==> config.mk <==
export PLATFORM = ihp-sg13g2
export DESIGN_NAME = mmr_arbiter_flat
export DESIGN_NICKNAME = d
export VERILOG_FILES = /design/src/rtl/mmr_arbiter_if.sv /design/src/rtl/mmr_arbiter.sv /design/src/flat_wrapper.sv
export SDC_FILE = /design/constraint.sdc
export NUM_CORES = 1
export LEC_CHECK = 0
export ABC_AREA = 1
export BUFFER_PORTS_ARGS = -buffer_cell sg13g2_buf_2
export CAP_MARGIN = 5
export CORE_MARGIN = 20
export CORE_UTILIZATION = 45
export CTS_BUF_LIST = sg13g2_buf_4
export DETAILED_ROUTE_END_ITERATION = 16
export GPL_TIMING_DRIVEN = 0
export PLACE_DENSITY_LB_ADDON = 0.05
export SLEW_MARGIN = 0
export SYNTH_ARGS = -nofsm -noshare
export SYNTH_HDL_FRONTEND = slang
export SYNTH_SLANG_ARGS = --single-unit
==> constraint.sdc <==
create_clock -name clk -period 1.3 [get_ports clk]
set_input_delay 0.26 -clock clk [delete_from_list [all_inputs] [get_ports clk]]
set_output_delay 0.26 -clock clk [all_outputs]
set_load 0.02 [all_outputs]
==> src/rtl/mmr_arbiter_if.sv <==
// Shared MMR bus port: the arbiter drives the access, and the addressed target
// returns read data and, in timeout builds, a ready strobe.
interface mmr_arbiter_if;
   logic        bus_en;
   logic        bus_rw;
   logic [31:0] bus_addr;
   logic [31:0] bus_wdata;
   logic [31:0] bus_rdata;
   logic        bus_rdy;

   modport master (
      output bus_en, bus_rw, bus_addr, bus_wdata,
      input  bus_rdata, bus_rdy
   );

   modport slave (
      input  bus_en, bus_rw, bus_addr, bus_wdata,
      output bus_rdata, bus_rdy
   );
endinterface

==> src/rtl/mmr_arbiter.sv <==
// Two-requester round-robin arbiter and access sequencer for one shared MMR bus port.
// Optional feature macro MMR_ARB_TIMEOUT_EN: bus_rdy-terminated access with TIMEOUT abort.
module mmr_arbiter #(
   parameter int unsigned HOLD    = 1,
   parameter int unsigned TIMEOUT = 16
) (
   input  logic        clk,
   input  logic        reset_n,
   input  logic        req0,
   input  logic        rw0,
   input  logic [31:0] addr0,
   input  logic [31:0] wdata0,
   output logic [31:0] rdata0,
   output logic        ack0,
   output logic        err0,
   input  logic        req1,
   input  logic        rw1,
   input  logic [31:0] addr1,
   input  logic [31:0] wdata1,
   output logic [31:0] rdata1,
   output logic        ack1,
   output logic        err1,
   mmr_arbiter_if.master bus
);

   typedef enum logic [1:0] {
      IDLE   = 2'd0,
      ACCESS = 2'd1,
      DONE   = 2'd2
   } state_t;

`ifdef MMR_ARB_TIMEOUT_EN
   localparam logic [7:0] WINDOW_LOAD = 8'(TIMEOUT - 1);
`else
   localparam logic [7:0] WINDOW_LOAD = 8'(HOLD - 1);
`endif

   state_t      state;
   logic        last;
   logic        sel;
   logic [7:0]  count;
   logic        bus_en_q;
   logic        bus_rw_q;
   logic [31:0] bus_addr_q;
   logic [31:0] bus_wdata_q;

   logic        grant1;
   logic        access_end;
   logic        access_to;
   logic [31:0] rd_value;

   // With both requesting, requester 1 wins only when requester 0 was served last.
   assign grant1 = req1 & (~req0 | ~last);

`ifdef MMR_ARB_TIMEOUT_EN
   assign access_end = bus.bus_rdy | (count == 8'd0);
   assign access_to  = ~bus.bus_rdy & (count == 8'd0);
`else
   logic unused_rdy;
   assign unused_rdy = bus.bus_rdy;
   assign access_end = (count == 8'd0);
   assign access_to  = 1'b0;
`endif

   assign rd_value = access_to ? 32'hFFFF_FFFF : bus.bus_rdata;

   assign bus.bus_en    = bus_en_q;
   assign bus.bus_rw    = bus_rw_q;
   assign bus.bus_addr  = bus_addr_q;
   assign bus.bus_wdata = bus_wdata_q;

   // NOTE: every output is a flop cleared by the async reset, so reset forces
   // them low in the same cycle; sequential state uses non-blocking assignments only.
   always_ff @(posedge clk or negedge reset_n) begin
      if (!reset_n) begin
         state       <= IDLE;
         last        <= 1'b1;
         sel         <= 1'b0;
         count       <= 8'd0;
         bus_en_q    <= 1'b0;
         bus_rw_q    <= 1'b0;
         bus_addr_q  <= 32'd0;
         bus_wdata_q <= 32'd0;
         rdata0      <= 32'd0;
         rdata1      <= 32'd0;
         ack0        <= 1'b0;
         ack1        <= 1'b0;
         err0        <= 1'b0;
         err1        <= 1'b0;
      end else begin
         ack0 <= 1'b0;
         ack1 <= 1'b0;
         err0 <= 1'b0;
         err1 <= 1'b0;
         case (state)
            IDLE: begin
               if (req0 | req1) begin
                  sel         <= grant1;
                  last        <= grant1;
                  bus_en_q    <= 1'b1;
                  bus_rw_q    <= grant1 ? rw1 : rw0;
                  bus_addr_q  <= grant1 ? addr1 : addr0;
                  bus_wdata_q <= grant1 ? wdata1 : wdata0;
                  count       <= WINDOW_LOAD;
                  state       <= ACCESS;
               end
            end
            ACCESS: begin
               if (access_end) begin
                  bus_en_q <= 1'b0;
                  if (!bus_rw_q) begin
                     if (sel) rdata1 <= rd_value;
                     else     rdata0 <= rd_value;
                  end
                  if (sel) begin
                     ack1 <= 1'b1;
                     err1 <= access_to;
                  end else begin
                     ack0 <= 1'b1;
                     err0 <= access_to;
                  end
                  state <= DONE;
               end else begin
                  count <= count - 8'd1;
               end
            end
            DONE:    state <= IDLE;
            default: state <= IDLE;
         endcase
      end
   end

   hold_legal: assert property (@(posedge clk) disable iff (!reset_n)
      (HOLD >= 1) && (HOLD <= 255))
      else $error("mmr_arbiter: HOLD out of range 1..255");

`ifdef MMR_ARB_TIMEOUT_EN
   timeout_legal: assert property (@(posedge clk) disable iff (!reset_n)
      (TIMEOUT >= 1) && (TIMEOUT <= 255))
      else $error("mmr_arbiter: TIMEOUT out of range 1..255");
`endif

   ack_exclusive: assert property (@(posedge clk) disable iff (!reset_n)
      !(ack0 && ack1))
      else $error("mmr_arbiter: both acks high");

   err_with_ack: assert property (@(posedge clk) disable iff (!reset_n)
      (err0 |-> ack0) and (err1 |-> ack1))
      else $error("mmr_arbiter: err without ack");

   bus_stable: assert property (@(posedge clk) disable iff (!reset_n)
      (state == ACCESS && !access_end) |=> ($stable(bus_addr_q) && $stable(bus_rw_q)
                                            && $stable(bus_wdata_q) && bus_en_q))
      else $error("mmr_arbiter: bus changed inside access window");

endmodule

==> src/flat_wrapper.sv <==
// flat-port wrapper written by rule: the top's interface ports become plain ports
module mmr_arbiter_flat 
#(
   parameter int unsigned HOLD    = 1,
   parameter int unsigned TIMEOUT = 16
)
  (clk, reset_n, req0, rw0, addr0, wdata0, rdata0, ack0, err0, req1, rw1, addr1, wdata1, rdata1, ack1, err1, bus_bus_en, bus_bus_rw, bus_bus_addr, bus_bus_wdata, bus_bus_rdata, bus_bus_rdy);
  mmr_arbiter_if bus_i ();
  input  logic clk;
  input  logic reset_n;
  input  logic req0;
  input  logic rw0;
  input  logic [31:0] addr0;
  input  logic [31:0] wdata0;
  output logic [31:0] rdata0;
  output logic ack0;
  output logic err0;
  input  logic req1;
  input  logic rw1;
  input  logic [31:0] addr1;
  input  logic [31:0] wdata1;
  output logic [31:0] rdata1;
  output logic ack1;
  output logic err1;
  output wire logic [$bits(bus_i.bus_en)-1:0] bus_bus_en;
  output wire logic [$bits(bus_i.bus_rw)-1:0] bus_bus_rw;
  output wire logic [$bits(bus_i.bus_addr)-1:0] bus_bus_addr;
  output wire logic [$bits(bus_i.bus_wdata)-1:0] bus_bus_wdata;
  input wire logic [$bits(bus_i.bus_rdata)-1:0] bus_bus_rdata;
  input wire logic [$bits(bus_i.bus_rdy)-1:0] bus_bus_rdy;
  assign bus_bus_en = bus_i.bus_en;
  assign bus_bus_rw = bus_i.bus_rw;
  assign bus_bus_addr = bus_i.bus_addr;
  assign bus_bus_wdata = bus_i.bus_wdata;
  assign bus_i.bus_rdata = bus_bus_rdata;
  assign bus_i.bus_rdy = bus_bus_rdy;
  mmr_arbiter #(.HOLD(HOLD), .TIMEOUT(TIMEOUT)) u_core (.clk(clk), .reset_n(reset_n), .req0(req0), .rw0(rw0), .addr0(addr0), .wdata0(wdata0), .rdata0(rdata0), .ack0(ack0), .err0(err0), .req1(req1), .rw1(rw1), .addr1(addr1), .wdata1(wdata1), .rdata1(rdata1), .ack1(ack1), .err1(err1), .bus(bus_i));
endmodule
After elaboration in Yosys (flattened, before gate mapping)

Cells that the tools add are included.

Register bits: 144
Input bits: 167
Output and inout port bits: 134
Word-level logic and storage cells: 51

Add/subtract/negate cells: 1
Equal/unequal tests: 4
Muxes and demuxes: 18
Bitwise logic cells: 7
Reductions and logical operators: 9

Operators with widths:

| kind                                                   | number |
|---|---|
| 2-to-1 mux 32 bit                                      | 2 |
| 2-to-1 mux 8 bit                                       | 2 |
| case mux 8 bit (2 select lines)                        | 1 |
| 2-to-1 mux 1 bit                                       | 9 |
| zero test 8 bit                                        | 1 |
| AND reduction 4 bit                                    | 2 |
| subtractor 8 x 1 -> 8 bit (second input constant)      | 1 |
| AND reduction 3 bit                                    | 2 |
| 2-to-1 mux 2 bit                                       | 2 |
| inequality test 2 x 1 -> 1 bit (second input constant) | 2 |
| NOT 1 bit                                              | 4 |
| case mux 2 bit (2 select lines)                        | 1 |
| AND reduction 2 bit                                    | 2 |
| equality test 2 x 1 -> 1 bit (second input constant)   | 1 |
| zero test 2 bit                                        | 1 |
| inequality test 2 bit (second input constant)          | 1 |
| bitwise OR 1 bit                                       | 2 |
| case mux 1 bit (2 select lines)                        | 1 |
| nonzero test 2 bit                                     | 1 |
| bitwise AND 1 bit                                      | 1 |

Longest topological paths before layout

Gate-level depths: netlist (run 1).

Depth in word-level cells: 4
Mapped depth: 11
Mapped depth without buffers: 8

Worst setup path after synthesis (run 1)

No wires, ideal clock.

Path kind: register to register
Start point: register u_core.count[0]
End point: register u_core.rdata0[10]
Setup time: 0.118 ns
Arrival time: 1.225 ns
Data required time: 1.182 ns
Path slack: -0.043 ns
Stages on the path, launching flop included: 10
Buffers on the path: 2
Clock period less this slack: 1.343 ns
Cells stage by stage: dfrbpq_1 nor2_2 nand3_1 nor3_2 nand3_1 buf_4 nor3_2 buf_8 nand3_1 nand2_1

Longest elaborated chain between the ends: 2

RTL lines:

| element                              | line               | text |
|---|---|---|
| start: declaration                   | mmr_arbiter.sv:41  | `logic [7:0] count;` |
| start signal: assignment             | mmr_arbiter.sv:124 | `count <= count - 8'd1;` |
| zero test 8 bit                      | mmr_arbiter.sv:61  | `assign access_end = (count == 8'd0);` |
| AND reduction 4 bit (no source line) | --                 |  |
| end signal: assignment               | mmr_arbiter.sv:113 | `else rdata0 <= rd_value;` |
| end: declaration                     | mmr_arbiter.sv:13  | `output logic [31:0] rdata0,` |

Every way passes these cells.
A chain may end at the register's enable or synchronous reset.

Worst setup path in the final report (run 1)

Start point: register u_core.count[0]
End point: register u_core.rdata0[25]

Same word-level chain as after synthesis.

==> summary.txt, run 1 <==
Setup path
  • Critical path class: reg2reg
  • Most common cell on crit path: nand3_1
  • Setup crit end kind: flip-flop
  • Buf+Inv Stages, Crit Path: 4
  • WP data arrival: 1590 ps
  • CP delay by family, top: simple AND/OR/NAND/NOR gates
  • Crit-path cells: nor2_2 -> nand3_1 -> nor3_2 -> nand3_1 -> buf_4 -> nor2_2 -> nand3_1 -> buf_8 -> buf_16 -> buf_16 -> nand2_2 -> nand2_2
  • Startpoint Class: flip-flop
  • CP Launch Point: u_core.count[0]$_DFFE_PN0P_
  • Critical path peak fanout: 8
  • Crit-path slowest cell: dfrbpq_2
  • CP peak stage delay: 190 ps
  • Reg2Reg Launch Point: u_core.count[0]$_DFFE_PN0P_
  • Worst path required time: about 1600 ps

Clocking
  • TritonCTS clock tree: built
  • H-tree levels: 5
  • Total CTS buffers: 49
  • Clock transition at path regs: about 40 ps
  • Clk sink count: 144
  • Clk root buf: buf_4
  • Worst skew pair latency: roughly 400 ps
  • Max Root-Sink Buffers: 3

Detailed routing
  • Drt pass-1 iters: 4
  • Routed WL: 33100 um
  • DRC violations left: 0
  • Wire length per cell: roughly 28 um
  • DR vias/cell: 5.31
  • Initial DRC count: 227
  • Antenna-violating nets left: 0
  • DR vias: 6182

Synth
  • Average size of a mapped cell: about 17 um2
  • Dominant cells by area after synthesis: dfrbpq_1, nand2_1, nand3_1, buf_1, buf_4
  • Register area share after synthesis: 0.607
  • Yosys warnings: 1
  • Yosys reg bits: around 140
  • Yosys top cell by area: dfrbpq_1
  • Synth Cell Area: 11600 um2
  • Yosys cell types: 21
  • Mux contribution to synthesized area: 0
  • Cell count after synthesis: 700
  • Synth top area share: 0.607
  • Largest family of logic cells by synthesized area: simple AND/OR/NAND/NOR gates
  • Compound-cell area share of the yosys netlist: 0.0128
  • Simple-gate share of the synthesized area: 0.323
  • Xor/xnor share of the synthesized area: 0.00500

Floorplanning
  • Die Ht: 201 um
  • Tap cells: 0
  • Die footprint: 40300 um2
  • Die width: 201 um
  • I/O pin cnt: ~300
  • FP Rows: 41
  • Core area: 24800 um2
  • Initial Utilization: 0.468

Run
  • Max-Cap Viols: 0

Layout
  • Share of layout cells above drive strength 1: 0.421
  • FILL cells: 1243
  • Multi-input logic area: 4220 um2
  • Final Util: 0.684
  • FF/Latch Area: ~7100 um2
  • Most common cell after layout, fill and taps aside: buf_2
  • # diodes: 0
  • Area delta synth->final: 46.3%
  • Layout Nets: 1318
  • Finished Layout Cells: 1165
  • Most frequent cells in the layout: buf_2, nand2_1, dfrbpq_1, nand3_1, buf_1

Hold path
  • Hold Crit Class: in2reg
  • HP Start: addr1[9]

GRT
  • Largest net degree at the start of global routing: 17
  • Number of global-route vias before repair: 6611
  • GRT Util Overall: 0.108
  • Antenna violations before repair: 0
  • Global-route wire length before repair: around 48000 um
  • GR Overflow Total: 0

Timing
  • Worst Clk Skew: 10.6 ps
  • Final Hold Fails: 0
  • Final worst-path setup slack: -18.5 ps
  • Max-fanout violation count: 1
  • RSZ-0062 raised after global routing: yes
  • Slew headroom: 0.898
  • Final setup fails: 22
  • Worst slew pin tran: 255 ps
  • Final Max Slew Viols: 0
  • Fin crit share: 1.01
  • Crit path time final: about 1300 ps
  • Max Freq: 758 MHz

Power
  • Power Dens Cells: 500 nW/um2
  • VDD IR max: 27.7 mV
  • Leakage: 624 nW

Placed design
  • Inst Count DP: approximately 1.1k
  • DP Wirelength: 25700 um
  • Port buffer count: roughly 300
  • RD Place Congestion: slightly above 0.6

Run status
  • Failing checks: max-fanout violations, negative setup slack
  • Outcome: finished with violations
[stage by stage]
stage          setup WS (ps)  power (W)  cell area, um2  TNS [ps]  hold WS (ps)
2_1_floorplan          -29.7    0.00572           11600     -1520           249
3_3_place_gp           -1040    0.00596           14300   -163500           260
3_5_place_dp            -555    0.00597           14800    -52890           269
4_1_cts                -62.5    0.00852           16700     -2550          20.9
5_1_grt                 -114    0.00879           17000     -6560         0.220
6_report               -18.5    0.00851           17000      -136          40.7
[synth_stat cells]
library cell  count
buf_2             2
xnor2_1           3
nor3_2            3
buf_1            26
nor2_1            2
nor2_2            2
o21ai_1          10
dfrbpq_1        144
buf_8             6
and2_1            1
nand2_2           1
xor2_1            1
a21o_1            1
a21oi_1           5
tielo             1
buf_4            13
nand2b_1          1
nand2_1         328
nor2b_1           2
inv_1            12
nand3_1         136
[worst register-to-register path: cells and delay by family (launching register included)]
family | cells | stage delay, ps
DFF | 1 | 190
and+or+nand+nor | 8 | 600
buffers and inverters | 4 | 380
[metal layers]
| layer | up-vias | wire length [um] | GRT usage |
|---|---|---|---|
| Metal5 | - | 4 | 0 |
| Metal1 | 3282 | - | - |
| Metal4 | 4 | 798 | 0.00367 |
| Metal3 | 81 | 15700 | 0.183 |
| Metal2 | 2815 | 16600 | 0.253 |
[flip-flops by register name (all words and copies together), names as in the netlist, 2 cells and up]
name / cells
u_core.rdata0: 32
u_core.bus.bus_wdata: 32
u_core.state: 2
u_core.count: 8
u_core.rdata1: 32
u_core.bus.bus_addr: 32
[power by group]
part | switching [W] | internal (W)
clock network | 0.00118 | 0.00141
registers | 0 | 0.00566
logic | 0.000122 | 0.000141
total | 0.00130 | 0.00721
[what timing repair did]
item | CTS | global route
pin swaps | 22 | 11
setup buffers | 39 | 4
gates resized for setup | 135 | 43
cloned | 0 | 0
endpoints found under the hold margin | 0 | 3
endpoints found under the setup margin | 133 | 120
hold buffers | 0 | 3
[logic make-up after synthesis]
kind of cell	after synthesis
xor+xnor	4
flops	144
simple gates	476
compound gates	16
other cells	1
buf+inv	59
[final cells by class]
cell class	count	share of cell area
flip-flops and latches	144	0.415
multi-input cells	496	0.248
repair buffers	402	0.243
plain buffers	44	0.0420
clock buffers	49	0.0418
clock inverters	16	0.00512
inverters	12	0.00395
tie cells	2	0.000854
[final timing paths]
| path | end | slack (ps) | depth (start not counted) |
|---|---|---|---|
| setup / recovery | u_core.rdata0[25]$_DFFE_PN0P_ | -20 | 12 |
| hold / removal | u_core.bus.bus_addr[9]$_DFFE_PN0P_ | 40 | 3 |
| setup reg to reg | u_core.rdata0[25]$_DFFE_PN0P_ | -20 | 12 |
| hold reg to reg | u_core.count[7]$_DFFE_PN0P_ | 270 | 2 |
| max in group asynchronous | u_core.bus.bus_wdata[22]$_DFFE_PN0P_ | 200 | 5 |
| min in group asynchronous | u_core.rdata1[17]$_DFFE_PN0P_ | 430 | 3 |
Power figures use the tool's default switching activity.
==> run 2, diff against run 1 <==
- REMOVE_ABC_BUFFERS: unset -> 1
==> run 2 against run 1 <==
The flow still finishes with violations (max-fanout violations, negative setup slack); sequential share of layout area increased by 0.96 points; flip-flop and latch count unchanged; worst hold slack improved by 3.2 ps; sequential power barely moved; register-to-register slack got worse by 90 ps; clock power about the same; critical path type unchanged; critical endpoint is now u_core.rdata1[8]$_DFFE_PN0P_; largest cell class unchanged; highest routed layer unchanged.
==> summary.txt, run 2 (same netlist as run 1, synthesis figures left out) <==
Timing
  • Max Freq: 710 MHz (-6.4%)
  • Crit path time final: 1410 ps (+90.2 ps)
  • Final Hold Fails: 0 (unchanged)
  • Final worst-path setup slack: -109 ps (-90.2 ps)
  • Slew headroom: 0.898 (about the same)
  • Final setup fails: 69 (+210%)
  • Worst Clk Skew: 9.84 ps (-0.746 ps)
  • RSZ-0062 raised after global routing: yes
  • Max-fanout violation count: 1 (unchanged)
  • Worst slew pin tran: 255 ps (+0.337 ps)
  • Fin crit share: 1.08 (+0.0694)
  • Final Max Slew Viols: 0 (unchanged)

Hold path
  • Worst Hold Depth: 3 (unchanged)
  • Hold Crit Class: in2reg

Placed design
  • Port buffer count: 297 (unchanged)
  • RD Place Congestion: 0.650 (+5.0%)
  • DP Wirelength: 26900 um (+4.5%)
  • Dpl cell area: 14500 um2 (-2.3%)
  • Inst Count DP: 1044 (-1.9%)

Setup path
  • Setup crit end kind: flip-flop
  • Startpoint Class: flip-flop
  • WP data arrival: 1680 ps (+90 ps)
  • Crit-path slowest cell: dfrbpq_2
  • CP peak stage delay: 190 ps (about the same)
  • Critical path peak fanout: 8 (unchanged)
  • Most common cell on crit path: nand3_1
  • Reg2Reg Depth: 11 (-1)
  • Critical path class: reg2reg
  • Worst path required time: 1570 ps (about the same)
  • Crit-path cells: nor2_2 -> nand3_1 -> nor3_2 -> nand3_1 -> buf_2 -> nor3_2 -> buf_8 -> buf_16 -> buf_16 -> nand3_1 -> nand2_2

Layout
  • # diodes: 0 (unchanged)
  • Finished Layout Cells: 1144 (-1.8%)
  • Most frequent cells in the layout: buf_2, nand2_1, dfrbpq_1, nand3_1, buf_1
  • Area delta synth->final: 43.1%
  • Post-route cell area: 16600 um2 (-2.2%)
  • Layout Nets: 1297 (-1.6%)
  • Share of layout cells above drive strength 1: 0.416 (-0.00538)
  • Most common cell after layout, fill and taps aside: buf_2
  • FILL cells: 1267 (+1.9%)

Detailed routing
  • Initial DRC count: 289 (+27%)
  • Routed WL: 34200 um (+3.5%)
  • DR vias: 6335 (+2.5%)
  • DRC violations left: 0 (unchanged)
  • Metal4 WL: 872 um (+9.3%)
  • WL Metal2: 18600 um (+12%)
  • DR vias/cell: 5.54 (+4.4%)
  • Wire length per cell: 29.9 um (+5.4%)
  • WL Metal3: 14700 um (-6.3%)
  • Drt pass-1 iters: 4 (unchanged)
  • Antenna-violating nets left: 0 (unchanged)

Floorplanning
  • I/O pin cnt: 301 (unchanged)
  • Core area: 24800 um2 (unchanged)
  • Die Ht: 201 um (unchanged)
  • Initial Utilization: 0.468 (unchanged)
  • FP Rows: 41 (unchanged)
  • Tap cells: 0 (unchanged)
  • Die width: 201 um (unchanged)
  • Die footprint: 40300 um2 (unchanged)

Run
  • Max-Cap Viols: 0 (unchanged)

Clocking
  • Max Root-Sink Buffers: 3 (unchanged)
  • Worst skew pair latency: 390 ps (about the same)
  • H-tree levels: 5 (unchanged)
  • Total CTS buffers: 49 (unchanged)
  • Clk sink count: 144 (unchanged)
  • TritonCTS clock tree: built
  • Post-CTS Hold Buffers: 0 (unchanged)
  • Clock transition at path regs: 40 ps (about the same)
  • Clk root buf: buf_4

GRT
  • GR Overflow Total: 0 (unchanged)
  • Number of global-route vias before repair: 6656 (+0.68%)
  • Antenna violations before repair: 0 (unchanged)
  • Global-route wire length before repair: 49700 um (+3.7%)
  • Largest net degree at the start of global routing: 17 (unchanged)
  • GRT Util Overall: 0.111 (+0.00325)

Power
  • Leakage: 639 nW (+2.3%)
  • VDD IR max: 13.6 mV (-51%)
  • Power Dens Cells: 513 nW/um2 (+2.4%)

Run status
  • Failing checks: max-fanout violations, negative setup slack
  • Outcome: finished with violations
-- run 2: power breakdown --
part           switching (W)  internal [W]
registers                  0       0.00565
clock network        0.00120       0.00141
logic               0.000121      0.000135
total                0.00132       0.00720
-- run 2: worst paths after layout --
check,from,to,slack (ps)
max,u_core.count[0]$_DFFE_PN0P_,u_core.rdata1[8]$_DFFE_PN0P_,-110
min,bus_bus_rdata[12],u_core.rdata1[12]$_DFFE_PN0P_,40
min reg2reg,u_core.rdata1[4]$_DFFE_PN0P_,u_core.rdata1[4]$_DFFE_PN0P_,290
min in group asynchronous,reset_n,u_core.count[7]$_DFFE_PN0P_,410
max in group asynchronous,reset_n,u_core.rdata1[9]$_DFFE_PN0P_,150
max reg2reg,u_core.count[0]$_DFFE_PN0P_,u_core.rdata1[8]$_DFFE_PN0P_,-110
-- run 2: per-stage QoR --
step	setup slack, ps	hold slack, ps	util	setup TNS (ps)	total power [W]
after floorplan	-2230	249	-	-203160	0.00572
after global placement	-4390	258	0.555	-551010	0.00596
after detailed placement	-692	273	0.582	-75490	0.00597
after CTS	-66.1	18.7	0.656	-2670	0.00853
after global routing	-187	-1.27	0.669	-11310	0.00878
final	-109	43.9	0.669	-5150	0.00852
-- run 2: final cells by class --
class	count	area (um2)	area share
Sequential cell	144	7060	0.425
Timing Repair Buffer	425	4480	0.270
Multi-Input combinational cell	496	4200	0.252
Clock buffer	49	711	0.0428
Clock inverter	16	87.1	0.00524
Inverter	12	68.9	0.00415
Tie cell	2	14.5	0.000873
-- run 2: critical path, delay by kind of cell, from the launching register on --
family | cells | cell delay (ps)
buf+inv | 4 | 390
flops | 1 | 190
simple gates | 7 | 710
-- run 2: metal layers --
| layer | GRT usage | vias to the layer above | share of wire |
|---|---|---|---|
| Metal5 | 0 | - | 0.0019 |
| Metal4 | 0.00244 | 4 | 0.025 |
| Metal3 | 0.173 | 129 | 0.43 |
| Metal2 | 0.283 | 2967 | 0.54 |
| Metal1 | - | 3235 | - |
-- run 2: repair_timing --
item | in CTS | in global routing
gates resized for setup | 136 | 52
setup buffers | 32 | 10
pin swaps | 12 | 7
setup endpoints to repair | 141 | 131
==> run 3, diff against run 2 <==
- SKIP_LAST_GASP: unset -> 1
==> run 3 against run 2 <==
The run still ends with max-fanout violations, negative setup slack unresolved; flip-flop and latch count unchanged; via count decreased by 0.65%; worst hold slack improved by 1.9 ps; first-iteration DRC count decreased by 13%; core utilization decreased by 0.12 points; cell count unchanged; sequential power about the same; global-route usage about the same; critical path type unchanged; critical endpoint unchanged.
==> summary.txt, run 3 (same netlist as run 1, synthesis figures left out) <==
Run status
  • Outcome: finished with violations
  • Failing checks: max-fanout violations, negative setup slack

Run
  • Max-Cap Viols: 0 (unchanged)

Setup path
  • Critical path class: reg2reg
  • Setup crit end kind: flip-flop
  • Critical path peak fanout: 8 (unchanged)
  • WP data arrival: 1680 ps (about the same)
  • Worst path required time: 1570 ps (about the same)
  • Startpoint Class: flip-flop
  • Reg2Reg Launch Point: u_core.count[0]$_DFFE_PN0P_
  • CP Launch Point: u_core.count[0]$_DFFE_PN0P_

Detailed routing
  • WL Metal2: 18400 um (-1.1%)
  • Metal4 WL: 958 um (+9.9%)
  • DR vias: 6294 (-0.65%)
  • Wire length per cell: 29.8 um (-0.42%)
  • Antenna-violating nets left: 0 (unchanged)
  • DR vias/cell: 5.50 (-0.65%)
  • Drt pass-1 iters: 4 (unchanged)
  • Routed WL: 34100 um (-0.42%)
  • WL Metal3: 14700 um (about the same)
  • Initial DRC count: 251 (-13%)
  • DRC violations left: 0 (unchanged)

Timing
  • RSZ-0062 raised after global routing: yes
  • Fin crit share: 1.08 (-0.00202)
  • Worst Clk Skew: 9.78 ps (-0.0612 ps)
  • Worst slew pin tran: 251 ps (-3.93 ps)
  • Max Freq: 711 MHz (+0.19%)
  • Max-fanout violation count: 1 (unchanged)
  • Slew headroom: 0.900 (+0.00157)
  • Final Hold Fails: 0 (unchanged)
  • Final setup fails: 69 (unchanged)
  • Setup TNS: -4840 ps (+318 ps)
  • Final worst-path setup slack: -106 ps (+2.62 ps)
  • Final Max Slew Viols: 0 (unchanged)
  • Crit path time final: 1410 ps (-2.62 ps)

Floorplanning
  • Initial Utilization: 0.468 (unchanged)
  • I/O pin cnt: 301 (unchanged)
  • Tap cells: 0 (unchanged)
  • FP Rows: 41 (unchanged)
  • Die Ht: 201 um (unchanged)
  • Die footprint: 40300 um2 (unchanged)
  • Core area: 24800 um2 (unchanged)
  • Die width: 201 um (unchanged)

Placed design
  • RD Place Congestion: 0.650 (unchanged)
  • DP Wirelength: 26900 um (unchanged)
  • Dpl cell area: 14500 um2 (unchanged)
  • Port buffer count: 297 (unchanged)

Clocking
  • Clk root buf: buf_4
  • H-tree levels: 5 (unchanged)
  • Total CTS buffers: 49 (unchanged)
  • TritonCTS clock tree: built
  • Post-CTS Hold Buffers: 0 (unchanged)
  • Clk sink count: 144 (unchanged)
  • Clock transition at path regs: 40 ps (about the same)
  • Max Root-Sink Buffers: 3 (unchanged)
  • Worst skew pair latency: 390 ps (about the same)

Layout
  • # diodes: 0 (unchanged)
  • Most common cell after layout, fill and taps aside: buf_2
  • Layout Nets: 1297 (unchanged)
  • Post-route cell area: 16600 um2 (-0.17%)
  • Most frequent cells in the layout: buf_2, nand2_1, dfrbpq_1, nand3_1, buf_1
  • Area delta synth->final: 42.8%
  • Share of layout cells above drive strength 1: 0.414 (-0.00175)

GRT
  • Global-route wire length before repair: 49600 um (about the same)
  • Largest net degree at the start of global routing: 17 (unchanged)
  • GRT Util Overall: 0.111 (about the same)
  • GR Overflow Total: 0 (unchanged)
  • Antenna violations before repair: 0 (unchanged)
  • Number of global-route vias before repair: 6648 (-0.12%)

Power
  • Internal: 0.00720 W (about the same)
  • VDD IR max: 13.5 mV (-0.18%)
  • Pwr Total: 0.00852 W (about the same)
  • Sw frac: 0.155 (-0.000459)
  • Switching Power: 0.00132 W (-0.35%)
  • Leakage: 639 nW (about the same)
  • Seq pwr share: 0.664 (about the same)
  • Clk pwr share: 0.306 (about the same)
  • Combinational power share: 0.030 (about the same)
  • Power Dens Cells: 513 nW/um2 (+0.12%)

Hold path
  • HP Start: bus_bus_rdata[12]
  • Hold Crit Class: in2reg
[run 3: final cells by class]
cell class | count | area [um2]
Tie cell | 2 | 14.5
Clock buffer | 49 | 711
Sequential cell | 144 | 7060
Inverter | 12 | 68.9
Clock inverter | 16 | 87.1
Timing Repair Buffer | 425 | 4460
Multi-Input combinational cell | 496 | 4190
Fill cell | 1274 | 8250
[run 3: path summary, 6_finish.rpt]
kind	endpoint	slack (ps)	cells after the start
max in group asynchronous	u_core.rdata1[9]$_DFFE_PN0P_	180	6
worst max-delay path	u_core.rdata1[8]$_DFFE_PN0P_	-110	11
worst min register to register	u_core.rdata1[4]$_DFFE_PN0P_	290	2
worst min-delay path	u_core.rdata1[12]$_DFFE_PN0P_	50	3
worst max register to register	u_core.rdata1[8]$_DFFE_PN0P_	-110	11
min in group asynchronous	u_core.count[7]$_DFFE_PN0P_	380	3
[run 3: per-stage QoR]
step | hold WS, ps | std cells | setup WS [ps] | utilization
2_1_floorplan | 249 | 654 | -2230 | -
3_3_place_gp | 258 | 951 | -4390 | 0.555
3_5_place_dp | 273 | 1044 | -692 | 0.582
4_1_cts | 18.7 | 1140 | -66.1 | 0.655
5_1_grt | -1.27 | 1144 | -188 | 0.668
6_report | 45.8 | 1144 | -106 | 0.668
[run 3: layer usage]
metal / global-route usage / up-vias / share of wire
Metal5: 0 / - / 0.0014
Metal2: 0.283 / 2918 / 0.54
Metal3: 0.173 / 133 / 0.43
Metal1: - / 3241 / -
Metal4: 0.00244 / 2 / 0.028
[run 3: what timing repair did]
item | in CTS | in global routing
setup endpoints to repair | 141 | 131
gates cloned | 0 | 0
gates resized for setup | 132 | 53
setup buffers | 32 | 10
pin swaps | 12 | 7
[run 3: critical path: stages, from the launching register on]
cell and delay (ps):
dfrbpq_2 190, nor2_2 60, nand3_1 130, nor3_2 130
nand3_1 130, buf_2 120, nor3_2 130, buf_8 120
buf_16 80, buf_16 70, nand3_1 80, nand2_2 50
[run 3: power groups by stage]
stage,Combinational (W),Clock (W),Sequential (W)
floorplan,0.00000304,0,0.00572
global placement,0.000223,0,0.00574
detailed placement,0.000250,0,0.00572
CTS,0.000252,0.00263,0.00565
global route,0.000273,0.00286,0.00565
finish,0.000255,0.00261,0.00565
